`src/rtl/fft_pkg.sv`:
```
// Shared constants and state encoding for the FFT magnitude stage.
package fft_pkg;

    localparam int unsigned DW    = 12;  // signed input component width
    localparam int unsigned SCALE = 10;  // twiddle scale removed before squaring
    localparam int unsigned MW    = 9;   // magnitude width
    localparam int unsigned RW    = 18;  // radicand width, holds 2*204^2
    localparam int unsigned NBINS = 8;

    localparam logic [1:0] StIdle = 2'd0;
    localparam logic [1:0] StCalc = 2'd1;
    localparam logic [1:0] StSqrt = 2'd2;
    localparam logic [1:0] StOut  = 2'd3;

endpackage

```
`src/rtl/fft8_mag_seq_if.sv`:
```
// Frame input and magnitude output handshakes of the FFT magnitude stage.
interface fft8_mag_seq_if;
    import fft_pkg::*;

    logic                 in_valid;
    logic                 in_ready;
    logic signed [DW-1:0] Yr0, Yr1, Yr2, Yr3, Yr4, Yr5, Yr6, Yr7;
    logic signed [DW-1:0] Yi0, Yi1, Yi2, Yi3, Yi4, Yi5, Yi6, Yi7;
    logic                 mag_valid;
    logic                 mag_ready;
    logic [MW-1:0]        mag_out;
    logic [2:0]           mag_idx;
    logic                 mag_last;

    // Upstream FFT / downstream writer side
    modport master (
        output in_valid, Yr0, Yr1, Yr2, Yr3, Yr4, Yr5, Yr6, Yr7,
        output Yi0, Yi1, Yi2, Yi3, Yi4, Yi5, Yi6, Yi7, mag_ready,
        input  in_ready, mag_valid, mag_out, mag_idx, mag_last
    );

    // Magnitude block side
    modport slave (
        input  in_valid, Yr0, Yr1, Yr2, Yr3, Yr4, Yr5, Yr6, Yr7,
        input  Yi0, Yi1, Yi2, Yi3, Yi4, Yi5, Yi6, Yi7, mag_ready,
        output in_ready, mag_valid, mag_out, mag_idx, mag_last
    );

endinterface

```
`src/rtl/fft8_mag_seq_isqrt.sv`:
```
// Restoring digit-by-digit integer square root, one root bit per clock.
module isqrt_seq
    import fft_pkg::*;
(
    input  logic          clk,
    input  logic          rst,
    input  logic          start,
    input  logic [RW-1:0] radicand,
    output logic          busy,
    output logic          done,   // high during the final iteration cycle
    output logic [MW-1:0] root
);

    logic [RW-1:0] rad_q;
    logic [RW-1:0] rem_q;
    logic [MW-1:0] root_q;
    logic [3:0]    cnt_q;
    logic          busy_q;
    logic [RW+1:0] rem_t;
    logic [RW+1:0] trial;
    logic          take;

    // Trial subtraction of (4*root + 1) against the remainder with the next bit pair appended
    always_comb begin
        rem_t = {rem_q, rad_q[RW-1:RW-2]};
        trial = {{(RW - MW){1'b0}}, root_q, 2'b01};
        take  = (rem_t >= trial);
    end

    // Iteration registers: load on start, then shift two radicand bits per cycle
    always_ff @(posedge clk or posedge rst) begin
        if (rst) begin
            rad_q  <= '0;
            rem_q  <= '0;
            root_q <= '0;
            cnt_q  <= '0;
            busy_q <= 1'b0;
        end else if (start) begin
            rad_q  <= radicand;
            rem_q  <= '0;
            root_q <= '0;
            cnt_q  <= 4'd8;
            busy_q <= 1'b1;
        end else if (busy_q) begin
            rad_q  <= rad_q << 2;
            rem_q  <= take ? RW'(rem_t - trial) : RW'(rem_t);
            root_q <= {root_q[MW-2:0], take};
            if (cnt_q == 4'd0) begin
                busy_q <= 1'b0;
            end else begin
                cnt_q <= cnt_q - 4'd1;
            end
        end
    end

    assign busy = busy_q;
    // Flagged one cycle early so the caller's state advances on the same edge the root completes
    assign done = busy_q && (cnt_q == 4'd0);
    assign root = root_q;

endmodule

```
`src/rtl/fft8_mag_seq.sv`:
```
// Per-bin magnitude of an 8-bin FFT frame, streamed out in bin order.
module fft8_mag_seq
    import fft_pkg::*;
(
    input  logic          clk,
    input  logic          rst,
    fft8_mag_seq_if.slave bus
);

    localparam logic signed [DW-1:0] ScaleS = DW'(SCALE);

    logic [1:0]           state_q;
    logic [2:0]           idx_q;
    logic signed [DW-1:0] yr_q [NBINS];
    logic signed [DW-1:0] yi_q [NBINS];

    logic                 in_ready;
    logic                 sq_start;
    logic                 sq_busy;
    logic                 sq_done;
    logic [MW-1:0]        sq_root;
    logic signed [DW-1:0] r_div;
    logic signed [DW-1:0] i_div;
    logic signed [23:0]   r_w;
    logic signed [23:0]   i_w;
    logic [RW-1:0]        rad_calc;

    // Descale the selected bin (truncating toward zero) and form re^2 + im^2
    always_comb begin
        r_div    = yr_q[idx_q] / ScaleS;
        i_div    = yi_q[idx_q] / ScaleS;
        r_w      = r_div;
        i_w      = i_div;
        rad_calc = RW'($unsigned(r_w * r_w + i_w * i_w));
    end

    assign sq_start = (state_q == StCalc);

    isqrt_seq u_isqrt (
        .clk      (clk),
        .rst      (rst),
        .start    (sq_start),
        .radicand (rad_calc),
        .busy     (sq_busy),
        .done     (sq_done),
        .root     (sq_root)
    );

    // Frame capture, bin sequencing and output handshake
    always_ff @(posedge clk or posedge rst) begin
        if (rst) begin
            state_q <= StIdle;
            idx_q   <= '0;
            for (int k = 0; k < NBINS; k++) begin
                yr_q[k] <= '0;
                yi_q[k] <= '0;
            end
        end else begin
            case (state_q)
                StIdle: begin
                    if (bus.in_valid && in_ready) begin
                        yr_q[0] <= bus.Yr0;  yi_q[0] <= bus.Yi0;
                        yr_q[1] <= bus.Yr1;  yi_q[1] <= bus.Yi1;
                        yr_q[2] <= bus.Yr2;  yi_q[2] <= bus.Yi2;
                        yr_q[3] <= bus.Yr3;  yi_q[3] <= bus.Yi3;
                        yr_q[4] <= bus.Yr4;  yi_q[4] <= bus.Yi4;
                        yr_q[5] <= bus.Yr5;  yi_q[5] <= bus.Yi5;
                        yr_q[6] <= bus.Yr6;  yi_q[6] <= bus.Yi6;
                        yr_q[7] <= bus.Yr7;  yi_q[7] <= bus.Yi7;
                        idx_q   <= '0;
                        state_q <= StCalc;
                    end
                end
                StCalc: state_q <= StSqrt;
                StSqrt: begin
                    if (sq_done) begin
                        state_q <= StOut;
                    end
                end
                default: begin
                    if (bus.mag_ready) begin
                        if (idx_q == 3'd7) begin
                            state_q <= StIdle;
                        end else begin
                            idx_q   <= idx_q + 3'd1;
                            state_q <= StCalc;
                        end
                    end
                end
            endcase
        end
    end

    assign in_ready      = (state_q == StIdle) && !sq_busy;
    assign bus.in_ready  = in_ready;
    assign bus.mag_valid = (state_q == StOut);
    assign bus.mag_out   = (state_q == StOut) ? sq_root : '0;
    assign bus.mag_idx   = idx_q;
    assign bus.mag_last  = (state_q == StOut) && (idx_q == 3'd7);

endmodule

```
`src/flat_wrapper.sv`:
```
// flat-port wrapper written by rule: the top's interface ports become plain ports
module fft8_mag_seq_flat import fft_pkg::*;
  (clk, rst, bus_in_valid, bus_Yr0, bus_Yr1, bus_Yr2, bus_Yr3, bus_Yr4, bus_Yr5, bus_Yr6, bus_Yr7, bus_Yi0, bus_Yi1, bus_Yi2, bus_Yi3, bus_Yi4, bus_Yi5, bus_Yi6, bus_Yi7, bus_mag_ready, bus_in_ready, bus_mag_valid, bus_mag_out, bus_mag_idx, bus_mag_last);
  fft8_mag_seq_if bus_i ();
  input  logic clk;
  input  logic rst;
  input wire logic [$bits(bus_i.in_valid)-1:0] bus_in_valid;
  input wire logic [$bits(bus_i.Yr0)-1:0] bus_Yr0;
  input wire logic [$bits(bus_i.Yr1)-1:0] bus_Yr1;
  input wire logic [$bits(bus_i.Yr2)-1:0] bus_Yr2;
  input wire logic [$bits(bus_i.Yr3)-1:0] bus_Yr3;
  input wire logic [$bits(bus_i.Yr4)-1:0] bus_Yr4;
  input wire logic [$bits(bus_i.Yr5)-1:0] bus_Yr5;
  input wire logic [$bits(bus_i.Yr6)-1:0] bus_Yr6;
  input wire logic [$bits(bus_i.Yr7)-1:0] bus_Yr7;
  input wire logic [$bits(bus_i.Yi0)-1:0] bus_Yi0;
  input wire logic [$bits(bus_i.Yi1)-1:0] bus_Yi1;
  input wire logic [$bits(bus_i.Yi2)-1:0] bus_Yi2;
  input wire logic [$bits(bus_i.Yi3)-1:0] bus_Yi3;
  input wire logic [$bits(bus_i.Yi4)-1:0] bus_Yi4;
  input wire logic [$bits(bus_i.Yi5)-1:0] bus_Yi5;
  input wire logic [$bits(bus_i.Yi6)-1:0] bus_Yi6;
  input wire logic [$bits(bus_i.Yi7)-1:0] bus_Yi7;
  input wire logic [$bits(bus_i.mag_ready)-1:0] bus_mag_ready;
  output wire logic [$bits(bus_i.in_ready)-1:0] bus_in_ready;
  output wire logic [$bits(bus_i.mag_valid)-1:0] bus_mag_valid;
  output wire logic [$bits(bus_i.mag_out)-1:0] bus_mag_out;
  output wire logic [$bits(bus_i.mag_idx)-1:0] bus_mag_idx;
  output wire logic [$bits(bus_i.mag_last)-1:0] bus_mag_last;
  assign bus_i.in_valid = bus_in_valid;
  assign bus_i.Yr0 = bus_Yr0;
  assign bus_i.Yr1 = bus_Yr1;
  assign bus_i.Yr2 = bus_Yr2;
  assign bus_i.Yr3 = bus_Yr3;
  assign bus_i.Yr4 = bus_Yr4;
  assign bus_i.Yr5 = bus_Yr5;
  assign bus_i.Yr6 = bus_Yr6;
  assign bus_i.Yr7 = bus_Yr7;
  assign bus_i.Yi0 = bus_Yi0;
  assign bus_i.Yi1 = bus_Yi1;
  assign bus_i.Yi2 = bus_Yi2;
  assign bus_i.Yi3 = bus_Yi3;
  assign bus_i.Yi4 = bus_Yi4;
  assign bus_i.Yi5 = bus_Yi5;
  assign bus_i.Yi6 = bus_Yi6;
  assign bus_i.Yi7 = bus_Yi7;
  assign bus_i.mag_ready = bus_mag_ready;
  assign bus_in_ready = bus_i.in_ready;
  assign bus_mag_valid = bus_i.mag_valid;
  assign bus_mag_out = bus_i.mag_out;
  assign bus_mag_idx = bus_i.mag_idx;
  assign bus_mag_last = bus_i.mag_last;
  fft8_mag_seq u_core (.clk(clk), .rst(rst), .bus(bus_i));
endmodule
```
`config.mk`:
```
export PLATFORM = ihp-sg13g2
export DESIGN_NAME = fft8_mag_seq_flat
export DESIGN_NICKNAME = d
export VERILOG_FILES = /design/src/rtl/fft_pkg.sv /design/src/rtl/fft8_mag_seq_if.sv /design/src/rtl/fft8_mag_seq_isqrt.sv /design/src/rtl/fft8_mag_seq.sv /design/src/flat_wrapper.sv
export SDC_FILE = /design/constraint.sdc
export NUM_CORES = 1
export LEC_CHECK = 0
export BUFFER_PORTS_ARGS = -buffer_cell sg13g2_buf_4
export CAP_MARGIN = 20
export CORE_MARGIN = 20
export CORE_UTILIZATION = 35
export CTS_BUF_LIST = sg13g2_buf_4
export CTS_CLUSTER_DIAMETER = 200
export DETAILED_ROUTE_END_ITERATION = 10
export SKIP_LAST_GASP = 1
export SLEW_MARGIN = 20
export SYNTH_ARGS = -nofsm -noshare
export SYNTH_HDL_FRONTEND = slang
export SYNTH_SLANG_ARGS = --single-unit
```
`constraint.sdc`:
```
create_clock -name clk -period 6.9 [get_ports clk]
set_input_delay 1.38 -clock clk [delete_from_list [all_inputs] [get_ports clk]]
set_output_delay 1.38 -clock clk [all_outputs]
set_load 0.02 [all_outputs]
```
`ihp-sg13g2_excerpts/config.mk`:
```
# Excerpt of ihp-sg13g2/config.mk
# A value set with ?= is a default, which the design's own settings replace.
export DONT_USE_CELLS += \
sg13g2_lgcp_1 \
sg13g2_sighold \
sg13g2_slgcp_1 \
sg13g2_dfrbp_2
export MIN_ROUTING_LAYER    ?= Metal2
export MAX_ROUTING_LAYER    ?= Metal5
```
`ihp-sg13g2_excerpts/tech.lef`:
```
# Excerpt of ihp-sg13g2/lef/sg13g2_tech.lef
LAYER Metal2
  TYPE ROUTING ;
  DIRECTION VERTICAL ;
  PITCH 0.48 ;
  WIDTH 0.20 ;
END Metal2
LAYER Metal3
  TYPE ROUTING ;
  DIRECTION HORIZONTAL ;
  PITCH 0.42 ;
  WIDTH 0.20 ;
END Metal3
LAYER Metal4
  TYPE ROUTING ;
  DIRECTION VERTICAL ;
  PITCH 0.48 ;
  WIDTH 0.20 ;
END Metal4
LAYER Metal5
  TYPE ROUTING ;
  DIRECTION HORIZONTAL ;
  PITCH 0.42 ;
  WIDTH 0.20 ;
END Metal5
# Excerpt of ihp-sg13g2/lef/sg13g2_stdcell.lef
SITE CoreSite
  CLASS CORE ;
  SIZE 0.48 BY 3.78 ;
END CoreSite
```
`ihp-sg13g2_excerpts/setRC.tcl`:
```
# Excerpt of ihp-sg13g2/setRC.tcl
# kohm/um and pF/um, for estimates until the routed wires are extracted.
set_layer_rc -layer Metal2 -resistance 2.53519E-03 -capacitance 1.69121E-04
set_layer_rc -layer Metal3 -resistance 1.54329E-03 -capacitance 1.82832E-04
set_layer_rc -layer Metal4 -resistance 6.31424E-04 -capacitance 1.66454E-04
set_layer_rc -layer Metal5 -resistance 6.84051E-04 -capacitance 8.57431E-05
set_wire_rc -signal -resistance 2.07259E-03 -capacitance 1.73072E-04
set_wire_rc -clock -resistance 2.48603E-03 -capacitance 1.44812E-04
```
`ihp-sg13g2_excerpts/cells.lib`:
```
/* Excerpt of the cell library that the flow read, with its values unchanged. Cells: for some kinds
   of gate, the type with the most total area after synthesis. Some cells of the worst setup path
   after synthesis are included. Delay tables are given for some arcs of that path, cut to the rows
   and columns near its slews and loads. Where several tables fit an arc's edges, the slowest sets
   its delay; tables that set no delay on this path are left out. Everything else is left out. */
/* ihp-sg13g2/lib/sg13g2_stdcell_typ_1p20V_25C.lib */
library (sg13g2_stdcell_typ_1p20V_25C) {
  delay_model : table_lookup;
  capacitive_load_unit (1,pf);
  leakage_power_unit : "1pW";
  time_unit : "1ns";
  voltage_unit : "1V";
  nom_temperature : 25;
  nom_voltage : 1.2;
  operating_conditions (sg13g2_stdcell_typ_1p20V_25C) {
    process : 1;
    temperature : 25;
    voltage : 1.2;
  }
  lu_table_template (TIMING_DELAY_7x7ds1) {
    variable_1 : input_net_transition;
    variable_2 : total_output_net_capacitance;
  }
  cell (sg13g2_a221oi_1) {
    area : 14.5152;
    pin (Y) {
      direction : "output";
      function : "!((A1*A2)+(B1*B2)+C1)";
      max_capacitance : 0.3;
      timing () {
        related_pin : "A1";
        timing_sense : negative_unate;
        timing_type : combinational;
        when : "(A2 * B1 * !B2 * !C1)";
        cell_rise (TIMING_DELAY_7x7ds1) {
          index_1 ("0.0186, 0.0966, 0.174");
          index_2 ("0.001, 0.0234");
          values ( \
            "0.10679, 0.30735", \
            "0.135137, 0.3378", \
            "0.154811, 0.360753" \
          );
        }
      }
    }
    pin (A1) {
      direction : "input";
      capacitance : 0.00296655;
      rise_capacitance : 0.00294125;
      fall_capacitance : 0.00299185;
    }
    pin (A2) {
      direction : "input";
      capacitance : 0.00300247;
      rise_capacitance : 0.00305076;
      fall_capacitance : 0.00295419;
    }
    pin (B1) {
      direction : "input";
      capacitance : 0.00292453;
      rise_capacitance : 0.00291621;
      fall_capacitance : 0.00293285;
    }
    pin (B2) {
      direction : "input";
      capacitance : 0.00302059;
      rise_capacitance : 0.00308525;
      fall_capacitance : 0.00295594;
    }
    pin (C1) {
      direction : "input";
      capacitance : 0.0028559;
      rise_capacitance : 0.00293337;
      fall_capacitance : 0.00277843;
    }
  }
  cell (sg13g2_buf_4) {
    area : 14.5152;
    pin (X) {
      direction : "output";
      function : "A";
      max_capacitance : 1.2;
      timing () {
        related_pin : "A";
        timing_sense : positive_unate;
        timing_type : combinational;
        cell_rise (TIMING_DELAY_7x7ds1) {
          index_1 ("0.0966, 0.174, 0.3294");
          index_2 ("0.001, 0.0936, 0.156");
          values ( \
            "0.112562, 0.189354, 0.233147", \
            "0.142069, 0.221334, 0.264958", \
            "0.186016, 0.270647, 0.313167" \
          );
        }
      }
    }
    pin (A) {
      direction : "input";
      capacitance : 0.00370215;
      rise_capacitance : 0.0038592;
      fall_capacitance : 0.00354511;
    }
  }
  cell (sg13g2_dfrbpq_1) {
    area : 48.9888;
    cell_leakage_power : 510.516;
    pin (Q) {
      direction : "output";
      function : "IQ";
      max_capacitance : 0.3;
    }
    pin (CLK) {
      direction : "input";
      capacitance : 0.00276968;
      rise_capacitance : 0.00296935;
      fall_capacitance : 0.00253673;
    }
    pin (D) {
      direction : "input";
      capacitance : 0.00141962;
      rise_capacitance : 0.00140953;
      fall_capacitance : 0.00142972;
    }
    pin (RESET_B) {
      direction : "input";
      capacitance : 0.00508666;
      rise_capacitance : 0.00509659;
      fall_capacitance : 0.00507838;
    }
    ff (IQ,IQN) {
      clear : "RESET_B'";
      clocked_on : "CLK";
      next_state : "D";
    }
  }
  cell (sg13g2_mux2_1) {
    area : 18.144;
    cell_leakage_power : 246.339;
    pin (X) {
      direction : "output";
      function : "(!S*A0)+(S*A1)";
      max_capacitance : 0.3;
    }
    pin (A0) {
      direction : "input";
      capacitance : 0.00278055;
      rise_capacitance : 0.00282301;
      fall_capacitance : 0.00273808;
    }
    pin (A1) {
      direction : "input";
      capacitance : 0.00288461;
      rise_capacitance : 0.0029269;
      fall_capacitance : 0.00284232;
    }
    pin (S) {
      direction : "input";
      capacitance : 0.00505031;
      rise_capacitance : 0.00509659;
      fall_capacitance : 0.00500403;
    }
  }
  cell (sg13g2_nor4_2) {
    area : 21.7728;
    pin (Y) {
      direction : "output";
      function : "!(A+B+C+D)";
      max_capacitance : 0.6;
      timing () {
        related_pin : "D";
        timing_sense : negative_unate;
        timing_type : combinational;
        cell_rise (TIMING_DELAY_7x7ds1) {
          index_1 ("0.0186, 0.0966, 0.174");
          index_2 ("0.001, 0.0468");
          values ( \
            "0.0622659, 0.339914", \
            "0.0865372, 0.365531", \
            "0.10441, 0.392836" \
          );
        }
      }
    }
    pin (A) {
      direction : "input";
      capacitance : 0.00575888;
      rise_capacitance : 0.00569235;
      fall_capacitance : 0.0058254;
    }
    pin (B) {
      direction : "input";
      capacitance : 0.00571716;
      rise_capacitance : 0.00569981;
      fall_capacitance : 0.0057345;
    }
    pin (C) {
      direction : "input";
      capacitance : 0.00567206;
      rise_capacitance : 0.00570015;
      fall_capacitance : 0.00564397;
    }
    pin (D) {
      direction : "input";
      capacitance : 0.00553397;
      rise_capacitance : 0.00571868;
      fall_capacitance : 0.00534926;
    }
  }
  cell (sg13g2_o21ai_1) {
    area : 9.072;
    cell_leakage_power : 126.64;
    pin (Y) {
      direction : "output";
      function : "!((A1+A2)*B1)";
      max_capacitance : 0.3;
      timing () {
        related_pin : "A1";
        timing_sense : negative_unate;
        timing_type : combinational;
        cell_rise (TIMING_DELAY_7x7ds1) {
          index_1 ("0.0186, 0.0966, 0.174");
          index_2 ("0.001, 0.0234, 0.039");
          values ( \
            "0.0668415, 0.223627, 0.330984", \
            "0.0953483, 0.256032, 0.363672", \
            "0.113884, 0.283765, 0.391799" \
          );
        }
      }
    }
    pin (A1) {
      direction : "input";
      capacitance : 0.00337155;
      rise_capacitance : 0.00346418;
      fall_capacitance : 0.00327892;
    }
    pin (A2) {
      direction : "input";
      capacitance : 0.0033406;
      rise_capacitance : 0.00352754;
      fall_capacitance : 0.00315366;
    }
    pin (B1) {
      direction : "input";
      capacitance : 0.00320963;
      rise_capacitance : 0.00329962;
      fall_capacitance : 0.00311964;
    }
  }
  cell (sg13g2_xnor2_1) {
    area : 14.5152;
    cell_leakage_power : 194.767;
    pin (Y) {
      direction : "output";
      function : "!(A^B)";
      max_capacitance : 0.3;
      timing () {
        related_pin : "A";
        timing_sense : positive_unate;
        timing_type : combinational;
        when : "B";
        cell_fall (TIMING_DELAY_7x7ds1) {
          index_1 ("0.0186, 0.0966");
          index_2 ("0.001, 0.0234");
          values ( \
            "0.071193, 0.16795", \
            "0.106734, 0.203694" \
          );
        }
      }
    }
    pin (A) {
      direction : "input";
      capacitance : 0.00562179;
      rise_capacitance : 0.00565498;
      fall_capacitance : 0.0055886;
    }
    pin (B) {
      direction : "input";
      capacitance : 0.00508831;
      rise_capacitance : 0.00510961;
      fall_capacitance : 0.00506701;
    }
  }
}
```
# Word-level counts from Yosys, hierarchy flattened
# Cells that the tools add are included.
[op_classes]
addsub = 4
mul = 2
div = 2
n_lt_le_gt_ge = 2
n_eq_ne = 8
mux = 29
n_bitwise = 2
n_reduce_logical = 15
[ops]
columns = ["cell", "count"]
rows = [
  ["2-to-1 mux 18 bit", 5],
  ["binary-select mux 12 bit (select 3 bit)", 2],
  ["2-to-1 mux 12 bit", 4],
  ["multiplier 12 x 12 -> 18 bit", 2],
  ["2-to-1 mux 9 bit", 3],
  ["divider 12 x 5 -> 12 bit, second input constant", 2],
  [">= comparator 20 x 11 -> 1 bit", 1],
  ["adder 18 bit", 1],
  ["subtractor 18 x 11 -> 18 bit", 1],
  ["2-to-1 mux 4 bit", 3],
  ["2-to-1 mux 3 bit", 3],
  ["2-to-1 mux 2 bit", 3],
  ["inequality test 2 x 1 -> 1 bit, second input constant", 3],
  ["case mux 2 bit (3 select lines)", 1],
  ["case mux 3 bit (2 select lines)", 1],
  ["== test 2 bit, second input constant", 2],
  [">= comparator 4 bit, second input constant", 1],
  ["logical AND 1 bit", 4],
  ["logical NOT 4 bit", 1],
  ["2-to-1 mux 1 bit", 4],
  ["NOT 3 -> 4 bit", 1],
  ["AND reduction 2 bit", 2],
  ["AND reduction 4 bit", 1],
  ["nonzero test 2 bit", 2],
  ["other kinds (11)", 11],
]
[word_totals]
reg_bits = 247
input_bits = 196
out_inout_bits = 15
elab_cells = 87

# Depth between registers and ports, before layout
[logic_depth]
depth_word = 8
ltp_mapped = 53
ltp_nobuf = 30

# Modules after synthesis
# Synthesis repeated with hierarchy kept, for this count alone.
[hier_totals]
cells_unflattened = 3288
hier_area_um2 = 46537.1
[by_module_without_submodules]
columns = ["module", "n_inst", "cells_per_inst", "area_each_um2", "seq_area_each_um2"]
rows = [
  ["fft8_mag_seq", 1, 2926, 41193.8, 9650.8],
  ["isqrt_seq", 1, 362, 5343.3, 2449.4],
]

# Least setup slack after synthesis
# No wires, ideal clock.
[synth_timing]
path_kind = "reg-to-reg"
from = "register u_core.idx_q[2], in the netlist u_core.bus.mag_idx[2]"
to = "register u_core.u_isqrt.rad_q[17]"
t_arrival_ns = 5.501
required_ns = 6.762
path_slack_ns = 1.261
path_stages_with_launch = 44
path_buffers = 13
path_cell_list = "dfrbpq_1 > buf_16 > buf_16 > mux4_1 > mux2_1 > buf_4 > or2_1 > buf_4 > nor4_2 > mux2_2 > nand4_1 > buf_8 > mux2_1 > buf_1 > a221oi_1 > and4_1 > a221oi_1 > buf_4 > (+8 left out) > mux2_1 > o21ai_1 > buf_2 > xor2_1 > xnor2_1 > xnor2_1 > mux2_1 > mux2_1 > xor2_1 > xnor2_1 > o21ai_1 > o21ai_1 > buf_2 > a221oi_1 > buf_4 > a221oi_1 > nand2b_1 > a221oi_1"
[synth_between]
elab_chain_len = 8
elab_cells_between_ends = 13
[synth_lines]
columns = ["item", "line", "rtl"]
rows = [
  ["from (decl)", "fft8_mag_seq.sv:13", "logic [2:0] idx_q;"],
  ["from (signal assigned)", "fft8_mag_seq.sv:85", "idx_q <= idx_q + 3'd1;"],
  ["NOT 3 -> 4 bit (not written as such) (*)", "fft8_mag_seq.sv:30, fft8_mag_seq.sv:31", ""],
  ["binary-select mux 12 bit (select 3 bit) (on tied branches)", "fft8_mag_seq.sv:30, fft8_mag_seq.sv:31", ""],
  ["2-to-1 mux 12 bit (on tied branches) (2 in series)", "fft8_mag_seq.sv:30, fft8_mag_seq.sv:31", ""],
  ["divider 12 x 5 -> 12 bit (on tied branches)", "fft8_mag_seq.sv:30, fft8_mag_seq.sv:31", ""],
  ["multiplier 12 x 12 -> 18 bit", "fft8_mag_seq.sv:34", "rad_calc = RW'($unsigned(r_w * r_w + i_w * i_w));"],
  ["adder 18 bit (*)", "fft8_mag_seq.sv:34", ""],
  ["2-to-1 mux 18 bit (*)", "fft8_mag_seq_isqrt.sv:38", "end else if (start) begin"],
  ["to (signal assigned)", "fft8_mag_seq_isqrt.sv:39", "rad_q <= radicand;"],
  ["to (signal assigned)", "fft8_mag_seq_isqrt.sv:45", "rad_q <= rad_q << 2;"],
  ["to (decl)", "fft8_mag_seq_isqrt.sv:14", "logic [RW-1:0] rad_q;"],
]
# Mark *: on every way between the ends. The rest lies on a longest branch, timed or not. The select of a mux whose other input is x is not followed.
# A chain may end at the register's enable or synchronous reset.

# Worst setup path in the final report
[layout_timing]
from = "register u_core.idx_q[0], in the netlist u_core.bus.mag_idx[0]"
to = "register u_core.u_isqrt.rad_q[16]"
# Same word-level chain as after synthesis.

# Cells and area after synthesis, for the excerpt's cell types
[synth_cell_usage]
columns = ["lib_cell", "count", "total_area_um2"]
rows = [
  ["dfrbpq_1", 247, 12100.2],
  ["mux2_1", 308, 5588.4],
  ["xnor2_1", 204, 2961.1],
  ["o21ai_1", 290, 2630.9],
  ["buf_4", 108, 1567.6],
  ["a221oi_1", 82, 1190.2],
  ["nor4_2", 12, 261.3],
  ["other types (32)", 2445, 24572.6],
  ["total", 3696, 50872.3],
]

# Worst setup path after synthesis, arc by arc
# No wires, ideal clock.
[synth_launch]
path_kind = "reg-to-reg"
launch_clk_at_ns = 0.0000
[synth_arcs]
columns = ["lib_cell", "pins", "edge_in_out", "input_slew_ns", "fanout", "load_cap_pF", "cell_delay_ns"]
rows = [
  ["dfrbpq_1", "CLK->Q", "rise->rise", 0.0000, 2, 0.0373, 0.2511],
  ["buf_16", "A->X", "rise->rise", 0.1589, 3, 0.0434, 0.1220],
  ["buf_16", "A->X", "rise->rise", 0.0313, 10, 0.0809, 0.0780],
  ["mux4_1", "S0->X", "rise->fall", 0.0344, 1, 0.0028, 0.2095],
  ["mux2_1", "A1->X", "fall->fall", 0.0380, 1, 0.0036, 0.1134],
  ["buf_4", "A->X", "fall->fall", 0.0372, 7, 0.0240, 0.0873],
  ["or2_1", "A->X", "fall->fall", 0.0336, 1, 0.0036, 0.1058],
  ["buf_4", "A->X", "fall->fall", 0.0301, 3, 0.0100, 0.0742],
  ["nor4_2", "D->Y", "fall->rise", 0.0234, 5, 0.0194, 0.1750],
  ["mux2_2", "S->X", "rise->rise", 0.2214, 3, 0.0082, 0.1774],
  ["nand4_1", "C->Y", "rise->fall", 0.0400, 1, 0.0084, 0.1456],
  ["buf_8", "A->X", "fall->fall", 0.1427, 9, 0.0376, 0.1283],
  ["(+20 left out)", "n/a", "n/a", "n/a", "n/a", "n/a", "n/a"],
  ["mux2_1", "S->X", "rise->fall", 0.1189, 1, 0.0028, 0.1835],
  ["mux2_1", "A1->X", "fall->fall", 0.0353, 2, 0.0090, 0.1304],
  ["xor2_1", "A->X", "fall->fall", 0.0522, 3, 0.0113, 0.1286],
  ["xnor2_1", "A->Y", "fall->fall", 0.0933, 3, 0.0121, 0.1532],
  ["o21ai_1", "A1->Y", "fall->rise", 0.0972, 1, 0.0035, 0.1136],
  ["o21ai_1", "A2->Y", "rise->fall", 0.0799, 1, 0.0026, 0.0649],
  ["buf_2", "A->X", "fall->fall", 0.0382, 4, 0.0137, 0.0873],
  ["a221oi_1", "A1->Y", "fall->rise", 0.0347, 1, 0.0039, 0.1383],
  ["buf_4", "A->X", "rise->rise", 0.1191, 4, 0.0146, 0.1325],
  ["a221oi_1", "B2->Y", "rise->fall", 0.0363, 2, 0.0078, 0.0860],
  ["nand2b_1", "A_N->Y", "fall->fall", 0.0946, 1, 0.0029, 0.1024],
  ["a221oi_1", "B1->Y", "fall->rise", 0.0349, 1, 0.0014, 0.1047],
]
[synth_path_end]
t_arrival_ns = 5.5009
required_ns = 6.7621
path_slack_ns = 1.2613

==> results.json <==
{
  "cts_hold_buf": 0,
  "wl_per_cell_microns": 30.56,
  "hp-class": "reg -> reg",
  "grt_max_degree": 9,
  "yosys.cell_types.count": 39,
  "clock_latency_ns": 0.43,
  "synthCells": 3696,
  "die-area_sq_um": 177500,
  "critPathMaxFanout": 8,
  "viasPerCell": 6.984,
  "postRouteWirelength_microns": 117200,
  "synth-main-ff-cell": "dfrbpq_1",
  "vias": 26780,
  "synth_seq_area_share_pct": 23.79,
  "dp_hpwl_microns": 97290,
  "grt_pass1_vias": 26060,
  "power.static_leakage_nw": 5964,
  "antenna_left": 0,
  "io_buffers": 210,
  "top_usage_layer": "Metal2",
  "min_from": "u_core.u_isqrt.rad_q[0]",
  "diodes": 0,
  "maxSlewViolCount": 0,
  "final_layout_size_suffix_gt1_share_pct": 9.990,
  "grt-ovfl-total": 0,
  "stdcell_area_sq_um": 52190,
  "ys_warn_count": 1,
  "htree_levels": 3,
  "synth_top_area_share_pct": 23.79,
  "rr_startpoint": "u_core.bus.mag_idx[0]",
  "ys_ff_latch": 247,
  "finalCritPeriodShare_pct": 93.96,
  "path_class": "reg -> reg",
  "ctsRootBufferMaster": "buf_4",
  "yosys-top-cells-count": "mux2_1 (308), o21ai_1 (290), nand2_1 (276)",
  "die_w_microns": 421.3,
  "clk_path_buf_depth": 3,
  "critPathMaxStageDelay_ns": 0.27,
  "placed_cells": 3684,
  "status": "completed",
  "die_h_microns": 421.3,
  "coreArea_sq_um": 143900,
  "synth_area_leaders": "dfrbpq_1 (24%), mux2_1 (11%), xnor2_1 (5.8%), o21ai_1 (5.2%), a21oi_1 (4.1%)",
  "irDropWorstVdd_mv": 0.9884,
  "use_metal4_pct": 0.3950,
  "endpoint_kind": "flip-flop",
  "syn_to_final_growth_pct": 2.593,
  "maxCapViolations": 0,
  "fin_cells": 3834,
  "total_power_mw": 2.569,
  "numClockSinks": 247,
  "syn_nets": 3892,
  "antenna_found_initial": 0,
  "synth_top_cell_by_area": "dfrbpq_1",
  "required_ns": 7.20,
  "cp.arrival_ns": 6.78,
  "rows": 100,
  "skew_ns": 0.03319,
  "yosysMostFrequentCell": "mux2_1",
  "grtUsagemetal3_pct": 14.20,
  "clk_pin_slew_worst_paths_ns": 0.06,
  "crit_start": "u_core.bus.mag_idx[0]",
  "cp-start-kind": "flip-flop",
  "syn_area_per_cell_sq_um": 13.77,
  "holdWs_ns": 0.2986,
  "final.setup.tns_ns": 0,
  "drt-initial-drc-count": 1732,
  "grt_setup_unrepaired": "true",
  "crit_slowest_cell": "dfrbpq_1",
  "well_tap_count": 0,
  "drv_fanout": 0,
  "max_slew_margin_pct": 79.71,
  "layout_min_cycle_time_ns": 6.483,
  "dr.pass1.iters": 5,
  "initial_core_util_pct": 35.36,
  "fmax_ghz": 0.1543,
  "tightest_slew_ns": 0.5089,
  "fin_nets": 4030,
  "finalHoldViolations": 0,
  "dpl_cell_area_sq_um": 50550,
  "cts_tree": "done",
  "drc_errors": 0,
  "cts_buffers": 41,
  "grt_pass1_wl_microns": 176000,
  "place.gp.congestion": 0.6008,
  "ios": 211,
  "grt_use_metal2_pct": 18.67,
  "gr-usage-all-layers_pct": 8.213,
  "syn_area_sq_um": 50880,
  "setup_viol": 0,
  "power.density_nw_per_um2": 49.22
}
-- power by group --
part	switching (mW)	total, mW	internal [mW]
registers	0	1.92	1.92
logic	0.0350	0.0902	0.0547
clock network	0.328	0.556	0.223
-- sequential cells by signal (all words and copies together) (netlist names) --
name	count
u_core.bus.mag_idx	3
u_core.state_q	2
u_core.u_isqrt.busy	1
u_core.u_isqrt.cnt_q	4
u_core.u_isqrt.rad_q	18
u_core.u_isqrt.rem_q	18
u_core.u_isqrt.root	9
u_core.yi_q	96
u_core.yr_q	96
-- per-stage QoR --
step	utilization, %	setup WS [ns]
after floorplan	-	1.137
after global placement	35.13	0.09381
after detailed placement	35.13	0.02060
after CTS	35.56	0.01828
after global routing	36.28	-0.03835
final	36.28	0.4171
-- cells in the final DEF (no fill, tap or decap), types with 13 or more instances in the layout --
cell      count
buf_1       384
xor2_1       74
buf_2        62
inv_1        43
and4_1       36
xnor2_1     204
or3_1        35
a21oi_1     225
or4_1        27
mux2_1      308
nor2b_1      52
o21ai_1     290
nor4_1       44
and2_1       98
buf_4       260
a22oi_1      91
nand4_1      61
a21o_1      111
nand2b_1     81
or2_1        45
dfrbpq_1    247
nor3_1      125
nor2_1      257
and3_1       44
nand3b_1     20
nand2_1     275
a221oi_1     82
nand3_1     148
nor4_2       13
mux4_1       44
-- logic make-up (layout without fill, tap and decap cells) --
family	count (synthesis)	in the layout	share of synthesized area, %
compound gates	812	812	16.55
xor+xnor	278	278	7.932
buf+inv	622	760	12.43
flops	247	247	23.79
mux	355	355	14.40
simple gates	1382	1382	24.91
-- final timing paths --
path	slack, ns	cells after the start	endpoint
worst max-delay path	0.42	38	u_core.u_isqrt.rad_q[16]
worst min-delay path	0.30	2	u_core.u_isqrt.rad_q[0]
worst max register to register	0.42	38	u_core.u_isqrt.rad_q[16]
worst min register to register	0.30	2	u_core.u_isqrt.rad_q[0]
max in group asynchronous	4.04	9	u_core.yr_q[83]
min in group asynchronous	1.30	2	u_core.yi_q[43]
-- worst max-delay path, delay by kind of cell, from the launching register on --
kind                      cells  cell delay [ns]
and+or+nand+nor              13             2.22
muxes                         3             0.62
xor gates and xnor gates      2             0.32
AOI/OAI and AO/OA            12             1.67
buffers and inverters         8             1.25
DFF                           1             0.27
-- layer usage --
layer / routed length (microns) / up-vias
Metal1: - / 13370
Metal2: 54940 / 12460
Metal3: 55490 / 928
Metal4: 6606 / 26
Metal5: 131 / -
-- repair_timing --
item / 4_1_cts / 5_1_grt
gates resized for setup: 0 / 26
setup buffers: 0 / 107
setup endpoints to repair: 0 / 8
-- final cells by class --
type / count / area [sq um]
Fill cell: 9312 / 91690
Multi-Input combinational cell: 2827 / 32540
Sequential cell: 247 / 12100
Timing Repair Buffer: 672 / 6693
Clock buffer: 41 / 595.1
Inverter: 45 / 248.6
Clock inverter: 2 / 21.77
Note: power is estimated with default switching activity, not from simulation.
